## config.mk

```make
export PLATFORM = asap7
export DESIGN_NAME = sfifo_wr_arb
export DESIGN_NICKNAME = d
export VERILOG_FILES = /design/src/rtl/sfifo_wr_arb.sv
export SDC_FILE = /design/constraint.sdc
export NUM_CORES = 1
export LEC_CHECK = 0
export BUFFER_PORTS_ARGS = -buffer_cell BUFx3_ASAP7_75t_R
export CORE_MARGIN = 1.5
export CORE_UTILIZATION = 36
export CORNER = WC
export DETAILED_ROUTE_END_ITERATION = 10
export PLACE_DENSITY_LB_ADDON = 0.05
export RECOVER_POWER = 25
export REMOVE_ABC_BUFFERS = 1
export SYNTH_ARGS = -nofsm -noshare
export SYNTH_HDL_FRONTEND = slang
export SYNTH_SLANG_ARGS = --single-unit
```

## constraint.sdc

```tcl
# times in ps, capacitances in fF
create_clock -name clk -period 455 [get_ports clk]
set_input_delay 22.75 -clock clk [delete_from_list [all_inputs] [get_ports clk]]
set_output_delay 22.75 -clock clk [all_outputs]
set_load 0.5 [all_outputs]
```

## src/rtl/sfifo_wr_arb.sv

```systemverilog
// sfifo_wr_arb: two-requester round-robin arbiter for one FIFO write port.
// A winner keeps the port for its whole burst (len+1 beats). Accepted beats
// go to the FIFO through one register stage. The FIFO almost-full flag
// blocks acceptance. Its 2-entry slack covers the one write still in flight.
module sfifo_wr_arb #(
  parameter int DW  = 32,
  parameter int BLW = 4
) (
  input  logic           clk,
  input  logic           rst_n,
  input  logic           r0_req,
  input  logic [BLW-1:0] r0_len,
  input  logic           r0_valid,
  input  logic [DW-1:0]  r0_data,
  output logic           r0_ready,
  output logic           r0_done,
  input  logic           r1_req,
  input  logic [BLW-1:0] r1_len,
  input  logic           r1_valid,
  input  logic [DW-1:0]  r1_data,
  output logic           r1_ready,
  output logic           r1_done,
  output logic           fifo_wen,
  output logic [DW-1:0]  fifo_wdata,
  input  logic           fifo_wqfull,
  output logic [1:0]     grant,
  output logic           busy
);

  typedef enum logic [0:0] {
    S_IDLE  = 1'b0,
    S_BURST = 1'b1
  } state_e;

  state_e         r_state;
  state_e         w_state_nx;
  logic [1:0]     r_grant;
  logic [1:0]     w_grant_nx;
  logic [BLW-1:0] r_cnt;
  logic [BLW-1:0] w_cnt_nx;
  logic           r_last;      // owner of the previous burst (1 = requester 1)
  logic           w_last_nx;
  logic           r_fifo_wen;
  logic [DW-1:0]  r_fifo_wdata;

  logic           w_ready0;
  logic           w_ready1;
  logic           w_acc0;
  logic           w_acc1;
  logic           w_acc;
  logic           w_cnt_zero;
  logic [DW-1:0]  w_owner_data;

  // Grant is zero outside BURST, so ready needs no state term.
  assign w_ready0     = r_grant[0] & ~fifo_wqfull;
  assign w_ready1     = r_grant[1] & ~fifo_wqfull;
  assign w_acc0       = r0_valid & w_ready0;
  assign w_acc1       = r1_valid & w_ready1;
  assign w_acc        = w_acc0 | w_acc1;
  assign w_cnt_zero   = (r_cnt == {BLW{1'b0}});
  assign w_owner_data = r_grant[1] ? r1_data : r0_data;

  assign r0_ready   = w_ready0;
  assign r1_ready   = w_ready1;
  assign r0_done    = w_acc0 & w_cnt_zero;
  assign r1_done    = w_acc1 & w_cnt_zero;
  assign fifo_wen   = r_fifo_wen;
  assign fifo_wdata = r_fifo_wdata;
  assign grant      = r_grant;
  assign busy       = (r_state == S_BURST);

  // Next-state logic: round-robin pick in IDLE, beat counting in BURST.
  always_comb begin
    w_state_nx = r_state;
    w_grant_nx = r_grant;
    w_cnt_nx   = r_cnt;
    w_last_nx  = r_last;
    case (r_state)
      S_IDLE: begin
        if (r0_req && r1_req) begin
          w_state_nx = S_BURST;
          if (r_last) begin
            w_grant_nx = 2'b01;
            w_cnt_nx   = r0_len;
          end else begin
            w_grant_nx = 2'b10;
            w_cnt_nx   = r1_len;
          end
        end else if (r0_req) begin
          w_state_nx = S_BURST;
          w_grant_nx = 2'b01;
          w_cnt_nx   = r0_len;
        end else if (r1_req) begin
          w_state_nx = S_BURST;
          w_grant_nx = 2'b10;
          w_cnt_nx   = r1_len;
        end else begin
          w_grant_nx = 2'b00;
        end
      end
      S_BURST: begin
        if (w_acc) begin
          if (w_cnt_zero) begin
            w_state_nx = S_IDLE;
            w_grant_nx = 2'b00;
            w_last_nx  = r_grant[1];
          end else begin
            w_cnt_nx = r_cnt - BLW'(1'b1);
          end
        end else begin
          w_cnt_nx = r_cnt;
        end
      end
      default: begin
        w_state_nx = S_IDLE;
        w_grant_nx = 2'b00;
        w_cnt_nx   = {BLW{1'b0}};
      end
    endcase
  end

  // Arbiter state register; reset makes requester 0 the first winner.
  always_ff @(posedge clk or negedge rst_n) begin
    if (!rst_n) begin
      r_state <= S_IDLE;
      r_grant <= 2'b00;
      r_cnt   <= {BLW{1'b0}};
      r_last  <= 1'b1;
    end else begin
      r_state <= w_state_nx;
      r_grant <= w_grant_nx;
      r_cnt   <= w_cnt_nx;
      r_last  <= w_last_nx;
    end
  end

  // FIFO write stage: one-cycle delayed copy of each accepted beat.
  always_ff @(posedge clk or negedge rst_n) begin
    if (!rst_n) begin
      r_fifo_wen   <= 1'b0;
      r_fifo_wdata <= {DW{1'b0}};
    end else begin
      r_fifo_wen <= w_acc;
      if (w_acc) begin
        r_fifo_wdata <= w_owner_data;
      end
    end
  end

endmodule

```

==> results of run 1 <==
[cells in the mapped netlist, types with 2 or more instances]
| cell type | number | area share, % |
|---|---|---|
| BUFx3 | 6 | 1.4 |
| AND4x1 | 3 | 0.83 |
| BUFx2 | 12 | 2.4 |
| NAND2x1 | 5 | 1.2 |
| OR2x2 | 2 | 0.48 |
| OA222x2 | 2 | 0.95 |
| OA21x2 | 33 | 9.1 |
| NOR2x1 | 6 | 1.4 |
| AOI221x1 | 2 | 1.1 |
| OR3x1 | 33 | 7.8 |
| OA31x2 | 2 | 1.2 |
| DFFASRHQNx1 | 41 | 42 |
| INVx1 | 41 | 4.9 |
| AND3x1 | 6 | 1.4 |
| AOI21x1 | 2 | 0.63 |
| AND5x1 | 2 | 0.63 |
| INVx2 | 2 | 0.32 |
| AOI211x1 | 2 | 0.95 |
| AND2x2 | 34 | 8.1 |
| AO21x1 | 35 | 8.3 |
[cell usage in the layout (no fill, tap or decap)]
master       count
NAND2x1          5
OA211x2          1
OR3x1           33
AO22x2           1
NOR2x1           6
AOI211x1         2
OA31x2           2
AOI221x1         2
OR4x1            1
AO211x2          1
TIEHIx1         41
AND5x1           2
AND3x1           6
AOI21x1          2
BUFx3          118
AOI22x1          1
BUFx5            1
OR2x2            2
AO32x1           1
BUFx8            1
DFFASRHQNx1     41
AND4x2           1
OA21x2          33
AND2x4           1
INVx3            2
AND2x2          34
AO21x1          35
OA222x2          2
INVx1           41
INVx2            2
AO31x2           1
BUFx2           19
AND4x1           3
OAI21x1          1
[layer usage]
layer	wire (um)	up-vias	part of all wire [%]	track usage, %
M7	0	-	0	0
M4	108	65	11	3.152
M6	0	0	0	0
M2	387	1696	39	15.76
M5	63	0	6.4	2.938
M3	432	205	44	12.70
M1	-	1227	-	-
[power groups by stage]
| stage | Sequential, uW | Combinational [uW] | Clock, uW |
|---|---|---|---|
| after floorplan | 170 | 171 | 0 |
| after detailed placement | 167 | 271 | 0 |
| after global routing | 167 | 289 | 47.6 |
| after CTS | 164 | 275 | 45.4 |
| after global placement | 167 | 271 | 0 |
| final | 164 | 271 | 44.2 |
[worst max path at each step]
stage | start | to | depth (start not counted) | slack (ps)
floorplan | grant[1]$_DFFE_PN0P_ | r_cnt[1]$_DFFE_PN0P_ | 4 | -194
global placement | grant[1]$_DFFE_PN0P_ | fifo_wdata[0]$_DFFE_PN0P_ | 5 | 83
detailed placement | grant[1]$_DFFE_PN0P_ | fifo_wdata[0]$_DFFE_PN0P_ | 5 | 79
CTS | grant[1]$_DFFE_PN0P_ | r1_done | 4 | 16
global route | grant[1]$_DFFE_PN0P_ | r1_done | 4 | 37
finish | grant[1]$_DFFE_PN0P_ | r1_done | 4 | 60
[stage by stage]
step           util, %  TNS (ps)  hold slack (ps)
4_1_cts          50.92         0            4.371
6_report         50.85         0            7.288
2_1_floorplan        -     -5448           -20.09
5_1_grt          50.85         0            1.916
3_5_place_dp     49.52         0            66.30
3_3_place_gp     49.52         0            66.62
[worst max-delay path, stage by stage, from the launching register on]
cell and delay [ps]:
DFFASRHQNx1 109, BUFx3 78, NOR2x1 45, AND3x1 33, BUFx3 26
[flip-flops by register name (all words and copies together), names as in the netlist]
signal / flops
fifo_wen: 1
busy: 1
grant: 2
r_last: 1
r_cnt: 4
fifo_wdata: 32
[area by class of cell]
cell class,instances,area [um2]
clock inverters,1,0.07290
clock buffers,7,0.6124
inverters,44,1.983
well taps,74,2.158
repair buffers,132,11.39
multi-input cells,179,17.74
tie cells,41,1.793
fillers,616,49.59
flip-flops and latches,41,15.54
[cells by family (layout without fill, tap and decap cells)]
| group | Yosys count | in the layout |
|---|---|---|
| buffers and inverters | 63 | 184 |
| and+or+nand+nor | 94 | 94 |
| DFF | 41 | 41 |
| other | 1 | 41 |
| AOI/OAI and AO/OA | 85 | 85 |
[what timing repair did]
| action | CTS | global route |
|---|---|---|
| hold buffers | 9 | 0 |
| endpoints found under the setup margin | 0 | 1 |
| hold endpoints to repair | 43 | 0 |
==> results.py, run 1 <==
metrics = {
    "run_status": {
        "status": "finished clean",
    },
    "power": {
        "power_leakage_uw": 0.5231,
        "p_sw_uw": 158.7,
        "switching_share_pct": 33.13,
        "p_int_uw": 319.8,
        "power_uw": 479.1,
        "power.density_nw_per_um2": 9340,
        "power.share.combinational_pct": 56.5,
        "worst_ir_drop_vdd_uv": 2621,
        "seq_power_share_pct": 34.3,
        "clock_power_share_pct": 9.2,
    },
    "yosys": {
        "synth_fa_ha_area_share_pct": 0,
        "synth_xor_area_share_pct": 0,
        "synth_area_um2": 36.83,
        "synth_flop_cell": "DFFASRHQNx1",
        "synthSimpleGateAreaFrac_pct": 22.88,
        "synth_compound_area_share_pct": 25.30,
        "yosysWarnings": 1,
        "ys_ff_latch": 41,
        "synth.avg_cell_area_um2": 0.1297,
        "synth_cells": 284,
        "yosysSeqAreaShare_pct": 42.20,
        "ys_types": 33,
        "synth_comb_area_leader": "compound AO/OA/AOI/OAI gates",
        "synthArstFlopShare_pct": 100.0,
    },
    "finish": {
        "area_growth_pct": 39.27,
        "drive_gt1_share_pct": 49.89,
        "fin_cells": 519,
        "diodes": 0,
        "fin_nets": 523,
        "finish.instance_area_um2": 51.29,
    },
    "worst_setup_path": {
        "worstPathRequired_ps": 432,
        "rrSetupSlack_ps": 69,
        "crit_path_start_kind": "flop",
        "cp_max_fo": 34,
        "crit_path_end_kind": "output port",
        "critPathKind": "flop to output port",
        "r2r-end": "grant[0]$_DFFE_PN0P_",
        "arrival_ps": 372,
        "rr_startpoint": "busy$_DFF_PN0_",
        "reg2reg_depth": 4,
    },
    "sta": {
        "min_period_ps": 394.6,
        "setup_violations": 0,
        "finalHoldViolations": 0,
        "clock_skew_ps": 8.571,
        "setup_ws_ps": 60.43,
        "period_share_pct": 86.72,
        "fmax_mhz": 2534,
        "rsz0062_at_grt": "false",
        "finalMaxSlewViolations": 0,
        "max_slew.worst_pin.slew_ps": 277.2,
        "timing.slew.headroom_pct": 13.37,
    },
    "worst_hold_path": {
        "hold_class": "input port to flop",
        "holdPathEnd": "r_cnt[1]$_DFFE_PN0P_",
        "min-delay-start": "r1_len[1]",
        "min_path_cells": 4,
    },
    "placed_design": {
        "place.gp.congestion": 0.4942,
        "portBuffers": 118,
        "place_hpwl_um": 730.1,
        "dp.cells": 502,
        "pre_cts_ws_ps": 79.44,
        "dpl-instance-area_um2": 49.95,
    },
    "global_route": {
        "grt_max_degree": 41,
        "grt_pass1_wl_um": 1596,
        "first_global_vias": 3128,
        "globalRouteOverflowTotal": 0,
        "grt_usage_pct": 7.009,
    },
    "floorplanning": {
        "fp.dieH_um": 13.11,
        "design.core.area_um2": 100.9,
        "die_w_um": 13.11,
        "num_rows": 37,
        "die_area_um2": 172.0,
        "pin_count": 119,
        "initial_core_util_pct": 36.51,
    },
    "routing": {
        "routed_via_density": 6.152,
        "wl_um": 992,
        "vias": 3193,
        "ant_nets": 0,
        "detail_route.wl_per_cell_um": 1.911,
        "drt_first_pass_iters": 3,
        "initialDrtViolationCount": 68,
        "route.detailed.drc": 0,
    },
    "clock_network": {
        "htreeDepth": 2,
        "clockBufferDepth": 2,
        "clock_sinks": 41,
        "clk_latency_ps": 80,
        "cts_tree": "built",
        "clockRootBuffer": "BUFx2",
        "cts.clk_slew.worst_paths_ps": 58,
        "cts_made_buffers": 5,
        "cts_setup_buffers": 0,
    },
    "job": {
        "drv_cap": 0,
    },
}
(Power assumes the default switching activity.)
==> run 2: changes to the inputs <==
--- a/config.mk
+++ b/config.mk
@@ -11,8 +11,8 @@
 export CORNER = WC
 export DETAILED_ROUTE_END_ITERATION = 10
 export PLACE_DENSITY_LB_ADDON = 0.05
-export RECOVER_POWER = 25
 export REMOVE_ABC_BUFFERS = 1
+export SETUP_SLACK_MARGIN = 2.0
 export SYNTH_ARGS = -nofsm -noshare
 export SYNTH_HDL_FRONTEND = slang
 export SYNTH_SLANG_ARGS = --single-unit
==> run 2 against run 1 <==
Sequential power about the same. Core utilization is 0.087 points higher. Via count about the same. Count of clock-buffer cells in the layout stayed put. Final cell count did not move. Routed wire length decreased by 0.10%. Flip-flop and latch count is the same. Critical path depth did not move. Design area rose by 0.17%. Sequential share of layout area decreased by 0.052 points. Hold slack unchanged. Highest routed layer unchanged.
==> results.py, run 2 (synthesized netlist as in run 1, its figures left out) <==
metrics = {
    "finish": {
        "final_common_cell": "BUFx3",
        "fin_nets": 523,
        "area_growth_pct": 39.51,
        "fin_cells": 519,
        "diodes": 0,
        "multi_input_area_um2": 17.74,
        "final_cell_mix": "BUFx3 (119), INVx1 (41), DFFASRHQNx1 (41), TIEHIx1 (41), AO21x1 (35)",
        "n_fill_cell": 613,
        "drive_gt1_share_pct": 49.89,
        "seq_area_um2": 15.54,
        "largest_reg_flops": 32,
    },
    "routing": {
        "wl_m2_um": 387,
        "detail_route.wl_per_cell_um": 1.909,
        "wl_m4_um": 108,
        "routed_via_density": 6.154,
        "wl_um": 991,
        "vias": 3194,
        "ant_nets": 0,
        "drt_first_pass_iters": 3,
        "route.detailed.drc": 0,
        "m3_length_um": 432,
        "initialDrtViolationCount": 68,
    },
    "global_route": {
        "grt_max_degree": 41,
        "first_global_vias": 3128,
        "grt_usage_pct": 7.009,
        "grt_pass1_wl_um": 1596,
        "globalRouteOverflowTotal": 0,
    },
    "floorplanning": {
        "initial_core_util_pct": 36.51,
        "num_rows": 37,
        "pin_count": 119,
        "die_w_um": 13.11,
        "design.core.area_um2": 100.9,
        "fp.dieH_um": 13.11,
        "die_area_um2": 172.0,
    },
    "sta": {
        "rsz0062_at_grt": "false",
        "timing.slew.headroom_pct": 42.83,
        "finalHoldViolations": 0,
        "fin_hold_ws_ps": 7.288,
        "setup_violations": 0,
        "clock_skew_ps": 8.571,
        "max_slew.worst_pin.slew_ps": 183.0,
        "fmax_mhz": 2534,
        "min_period_ps": 394.6,
        "period_share_pct": 86.72,
        "finalMaxSlewViolations": 0,
    },
    "worst_setup_path": {
        "cp_max_fo": 34,
        "crit_path_start_kind": "flop",
        "crit_path_end_kind": "output port",
        "arrival_ps": 372,
        "worstPathRequired_ps": 432,
        "critPathKind": "flop to output port",
    },
    "power": {
        "power_leakage_uw": 0.5255,
        "power.density_nw_per_um2": 9326,
        "worst_ir_drop_vdd_uv": 2621,
    },
    "clock_network": {
        "cts_made_buffers": 5,
        "clock_sinks": 41,
        "cts.clk_slew.worst_paths_ps": 58,
        "cts_tree": "built",
        "htreeDepth": 2,
        "clk_latency_ps": 80,
        "clockBufferDepth": 2,
        "cts_setup_buffers": 0,
        "clockRootBuffer": "BUFx2",
    },
    "placed_design": {
        "place_hpwl_um": 730.1,
        "dp.cells": 502,
        "place.gp.congestion": 0.4942,
        "portBuffers": 118,
    },
    "job": {
        "drv_cap": 0,
    },
    "run_status": {
        "status": "finished clean",
    },
    "worst_hold_path": {
        "hold_class": "input port to flop",
    },
}
[run 2: cell types whose count changed in the layout (fill, tap and decap cells not counted)]
| cell | change |
|---|---|
| BUFx3 | +1 |
| BUFx6f | +1 |
| BUFx2 | -2 |
[run 2: critical path, cell delays in order, from the launching register on]
cell and delay, ps:
DFFASRHQNx1 109, BUFx3 78, NOR2x1 45, AND3x1 33, BUFx3 26
[run 2: path summary, 6_finish.rpt]
check | startpoint | slack (ps) | cells after the start | endpoint
max in group asynchronous | rst_n | 380 | 5 | fifo_wdata[22]$_DFFE_PN0P_
min | r1_len[1] | 7 | 4 | r_cnt[1]$_DFFE_PN0P_
min reg2reg | r_last$_DFFE_PN1P_ | 104 | 1 | r_last$_DFFE_PN1P_
min in group asynchronous | rst_n | 12 | 5 | r_last$_DFFE_PN1P_
max reg2reg | busy$_DFF_PN0_ | 69 | 4 | grant[0]$_DFFE_PN0P_
max | grant[1]$_DFFE_PN0P_ | 60 | 4 | r1_done
[run 2: final cells by class]
type | instances | area share [%]
clock buffers | 7 | 1.192
clock inverters | 1 | 0.1419
inverters | 44 | 3.859
multi-input cells | 179 | 34.53
flip-flops and latches | 41 | 30.25
well taps | 74 | 4.200
tie cells | 41 | 3.490
repair buffers | 132 | 22.33
[run 2: what timing repair did]
action	in CTS	in global routing
endpoints found under the setup margin	0	1
hold endpoints to repair	43	0
hold buffers	9	0
[run 2: routing by layer]
| layer | track usage [%] | up-vias | part of all wire [%] |
|---|---|---|---|
| M3 | 12.70 | 205 | 44 |
| M5 | 2.938 | 0 | 6.4 |
| M6 | 0 | 0 | 0 |
| M1 | - | 1227 | - |
| M7 | 0 | - | 0 |
| M4 | 3.152 | 65 | 11 |
| M2 | 15.76 | 1697 | 39 |
[run 2: report_power, final]
group / switching [uW] / internal, uW
clock: 27.2 / 17.0
sequential: 19.1 / 145
combinational: 112 / 158
[run 2: per-stage QoR]
step / utilization (%) / setup slack, ps / power [uW] / instance area (um2) / TNS [ps]
finish: 50.93 / 60.43 / 479.2 / 51.38 / 0
floorplan: - / -194.3 / 340.8 / 37.06 / -5448
CTS: 50.92 / 16.30 / 484.4 / 51.37 / 0
global placement: 49.52 / 82.78 / 437.3 / 49.95 / 0
global route: 50.93 / 37.08 / 503.4 / 51.38 / 0
detailed placement: 49.52 / 79.44 / 438.3 / 49.95 / 0
==> run 3: changes to the inputs <==
--- a/config.mk
+++ b/config.mk
@@ -5,7 +5,7 @@
 export SDC_FILE = /design/constraint.sdc
 export NUM_CORES = 1
 export LEC_CHECK = 0
-export BUFFER_PORTS_ARGS = -buffer_cell BUFx3_ASAP7_75t_R
+export BUFFER_PORTS_ARGS = -buffer_cell BUFx2_ASAP7_75t_R
 export CORE_MARGIN = 1.5
 export CORE_UTILIZATION = 36
 export CORNER = WC
==> run 3 against run 2 <==
Via count is 0.91% lower. Flip-flop and latch count unchanged. Final cell count up 0.58%. Design area fell by 3.3%. Routed wire length up 1.3%. Hold slack better by 2.1 ps. Highest routed layer unchanged.
==> results.py, run 3 (synthesized netlist as in run 1, its figures left out) <==
metrics = {
    "floorplanning": {
        "design.core.area_um2": 100.9,
        "initial_core_util_pct": 36.51,
        "fp.dieH_um": 13.11,
        "pin_count": 119,
        "die_w_um": 13.11,
        "num_rows": 37,
        "die_area_um2": 172.0,
    },
    "sta": {
        "period_share_pct": 88.31,
        "fmax_mhz": 2489,
        "timing.slew.headroom_pct": 45.02,
        "clock_skew_ps": 8.549,
        "rsz0062_at_grt": "false",
        "finalHoldViolations": 0,
        "setup_ws_ps": 53.18,
        "min_period_ps": 401.8,
        "finalSetupTns_ps": 0,
        "setup_violations": 0,
        "finalMaxSlewViolations": 0,
        "max_slew.worst_pin.slew_ps": 175.9,
    },
    "finish": {
        "finish.instance_area_um2": 49.67,
        "final_common_cell": "BUFx2",
        "fin_cells": 522,
        "area_growth_pct": 34.88,
        "final_cell_mix": "BUFx2 (141), INVx1 (41), DFFASRHQNx1 (41), TIEHIx1 (41), AO21x1 (35)",
        "drive_gt1_share_pct": 50.22,
        "n_fill_cell": 615,
        "largest_reg_flops": 32,
        "fin_nets": 526,
        "diodes": 0,
    },
    "power": {
        "power.density_nw_per_um2": 9235,
        "worst_ir_drop_vdd_uv": 2730,
        "power_leakage_uw": 0.4655,
    },
    "placed_design": {
        "place.gp.congestion": 0.4952,
        "place_hpwl_um": 738.6,
        "pre_cts_ws_ps": 77.84,
        "portBuffers": 118,
        "dp.cells": 504,
        "dpl-instance-area_um2": 48.35,
    },
    "routing": {
        "wl_m2_um": 389,
        "detail_route.wl_per_cell_um": 1.923,
        "initialDrtViolationCount": 55,
        "wl_um": 1004,
        "vias": 3165,
        "routed_via_density": 6.063,
        "ant_nets": 0,
        "route.detailed.drc": 0,
        "m3_length_um": 442,
        "wl_m4_um": 102,
        "drt_first_pass_iters": 4,
    },
    "worst_hold_path": {
        "min-delay-start": "r1_len[1]",
        "holdPathEnd": "r_cnt[1]$_DFFE_PN0P_",
        "hold_class": "input port to flop",
        "min_path_cells": 4,
    },
    "global_route": {
        "grt_pass1_wl_um": 1558,
        "grt_max_degree": 35,
        "globalRouteOverflowTotal": 0,
        "grt_usage_pct": 6.913,
        "first_global_vias": 3062,
    },
    "clock_network": {
        "cts.clk_slew.worst_paths_ps": 58,
        "clockBufferDepth": 2,
        "cts_tree": "built",
        "cts_setup_buffers": 0,
        "clk_latency_ps": 82,
        "clock_sinks": 41,
        "clockRootBuffer": "BUFx2",
        "htreeDepth": 2,
        "cts_made_buffers": 5,
    },
    "worst_setup_path": {
        "arrival_ps": 379,
        "rr_startpoint": "grant[1]$_DFFE_PN0P_",
        "cp_max_fo": 34,
        "crit_path_end_kind": "output port",
        "rrSetupSlack_ps": 69,
        "r2r-end": "fifo_wdata[13]$_DFFE_PN0P_",
        "crit_path_start_kind": "flop",
        "critPathKind": "flop to output port",
        "worstPathRequired_ps": 432,
        "reg2reg_depth": 5,
    },
    "run_status": {
        "status": "finished clean",
    },
    "job": {
        "drv_cap": 0,
    },
}
-- run 3: changes by cell type in the layout (fill, tap and decap cells not counted), sizes merged --
cell,previous run,this run
BUF,139,143
INV,45,44
-- run 3: how the worst max path moves through the flow --
stage               slack (ps)                   endpoint                  from  depth (start not counted)
detailed placement          78  fifo_wdata[0]$_DFFE_PN0P_  grant[1]$_DFFE_PN0P_                          5
global placement            79  fifo_wdata[0]$_DFFE_PN0P_  grant[1]$_DFFE_PN0P_                          5
CTS                         11                    r1_done  grant[1]$_DFFE_PN0P_                          4
global route                31                    r1_done  grant[1]$_DFFE_PN0P_                          4
floorplan                 -194       r_cnt[1]$_DFFE_PN0P_  grant[1]$_DFFE_PN0P_                          4
finish                      53                    r1_done  grant[1]$_DFFE_PN0P_                          4
-- run 3: area by class of cell --
type,count,area (um2),area share (%)
Inverter,44,1.983,3.992
Multi-Input combinational cell,179,17.74,35.72
Tie cell,41,1.793,3.610
Tap cell,74,2.158,4.344
Clock buffer,8,0.5832,1.174
Timing Repair Buffer,135,9.871,19.87
Sequential cell,41,15.54,31.29
-- run 3: routing by layer --
metal  up-vias  global-route usage, %  part of all wire (%)
M3         199                  12.68                    44
M7           -                      0                     0
M6           0                      0                     0
M5           0                  3.332                   6.9
M4          67                  3.264                    10
M2        1666                  14.82                    39
M1        1233                      -                     -
-- run 3: worst max-delay path, stage by stage, from the launching register on --
cell and delay (ps):
DFFASRHQNx1 110, BUFx3 80, NOR2x1 44, AND3x1 32
BUFx2 28
-- run 3: metrics by stage --
stage	utilization [%]	power (uW)	hold WS [ps]
finish	49.24	458.7	9.354
global route	49.24	481.9	3.284
CTS	49.23	463.8	5.179
detailed placement	47.93	421.4	57.58
global placement	47.93	420.7	56.81
floorplan	-	340.8	-20.09
-- run 3: power by group --
group / leakage, uW / total (uW) / switching (uW) / internal (uW)
Clock: 0.00754 / 40.5 / 26.7 / 13.8
Sequential: 0.105 / 164 / 19.2 / 145
Combinational: 0.353 / 254 / 112 / 142
-- run 3: timing repair --
action / 4_1_cts / 5_1_grt
gates resized for setup: 0 / 1
hold buffers: 10 / 0
hold endpoints to repair: 24 / 0
setup endpoints to repair: 0 / 1
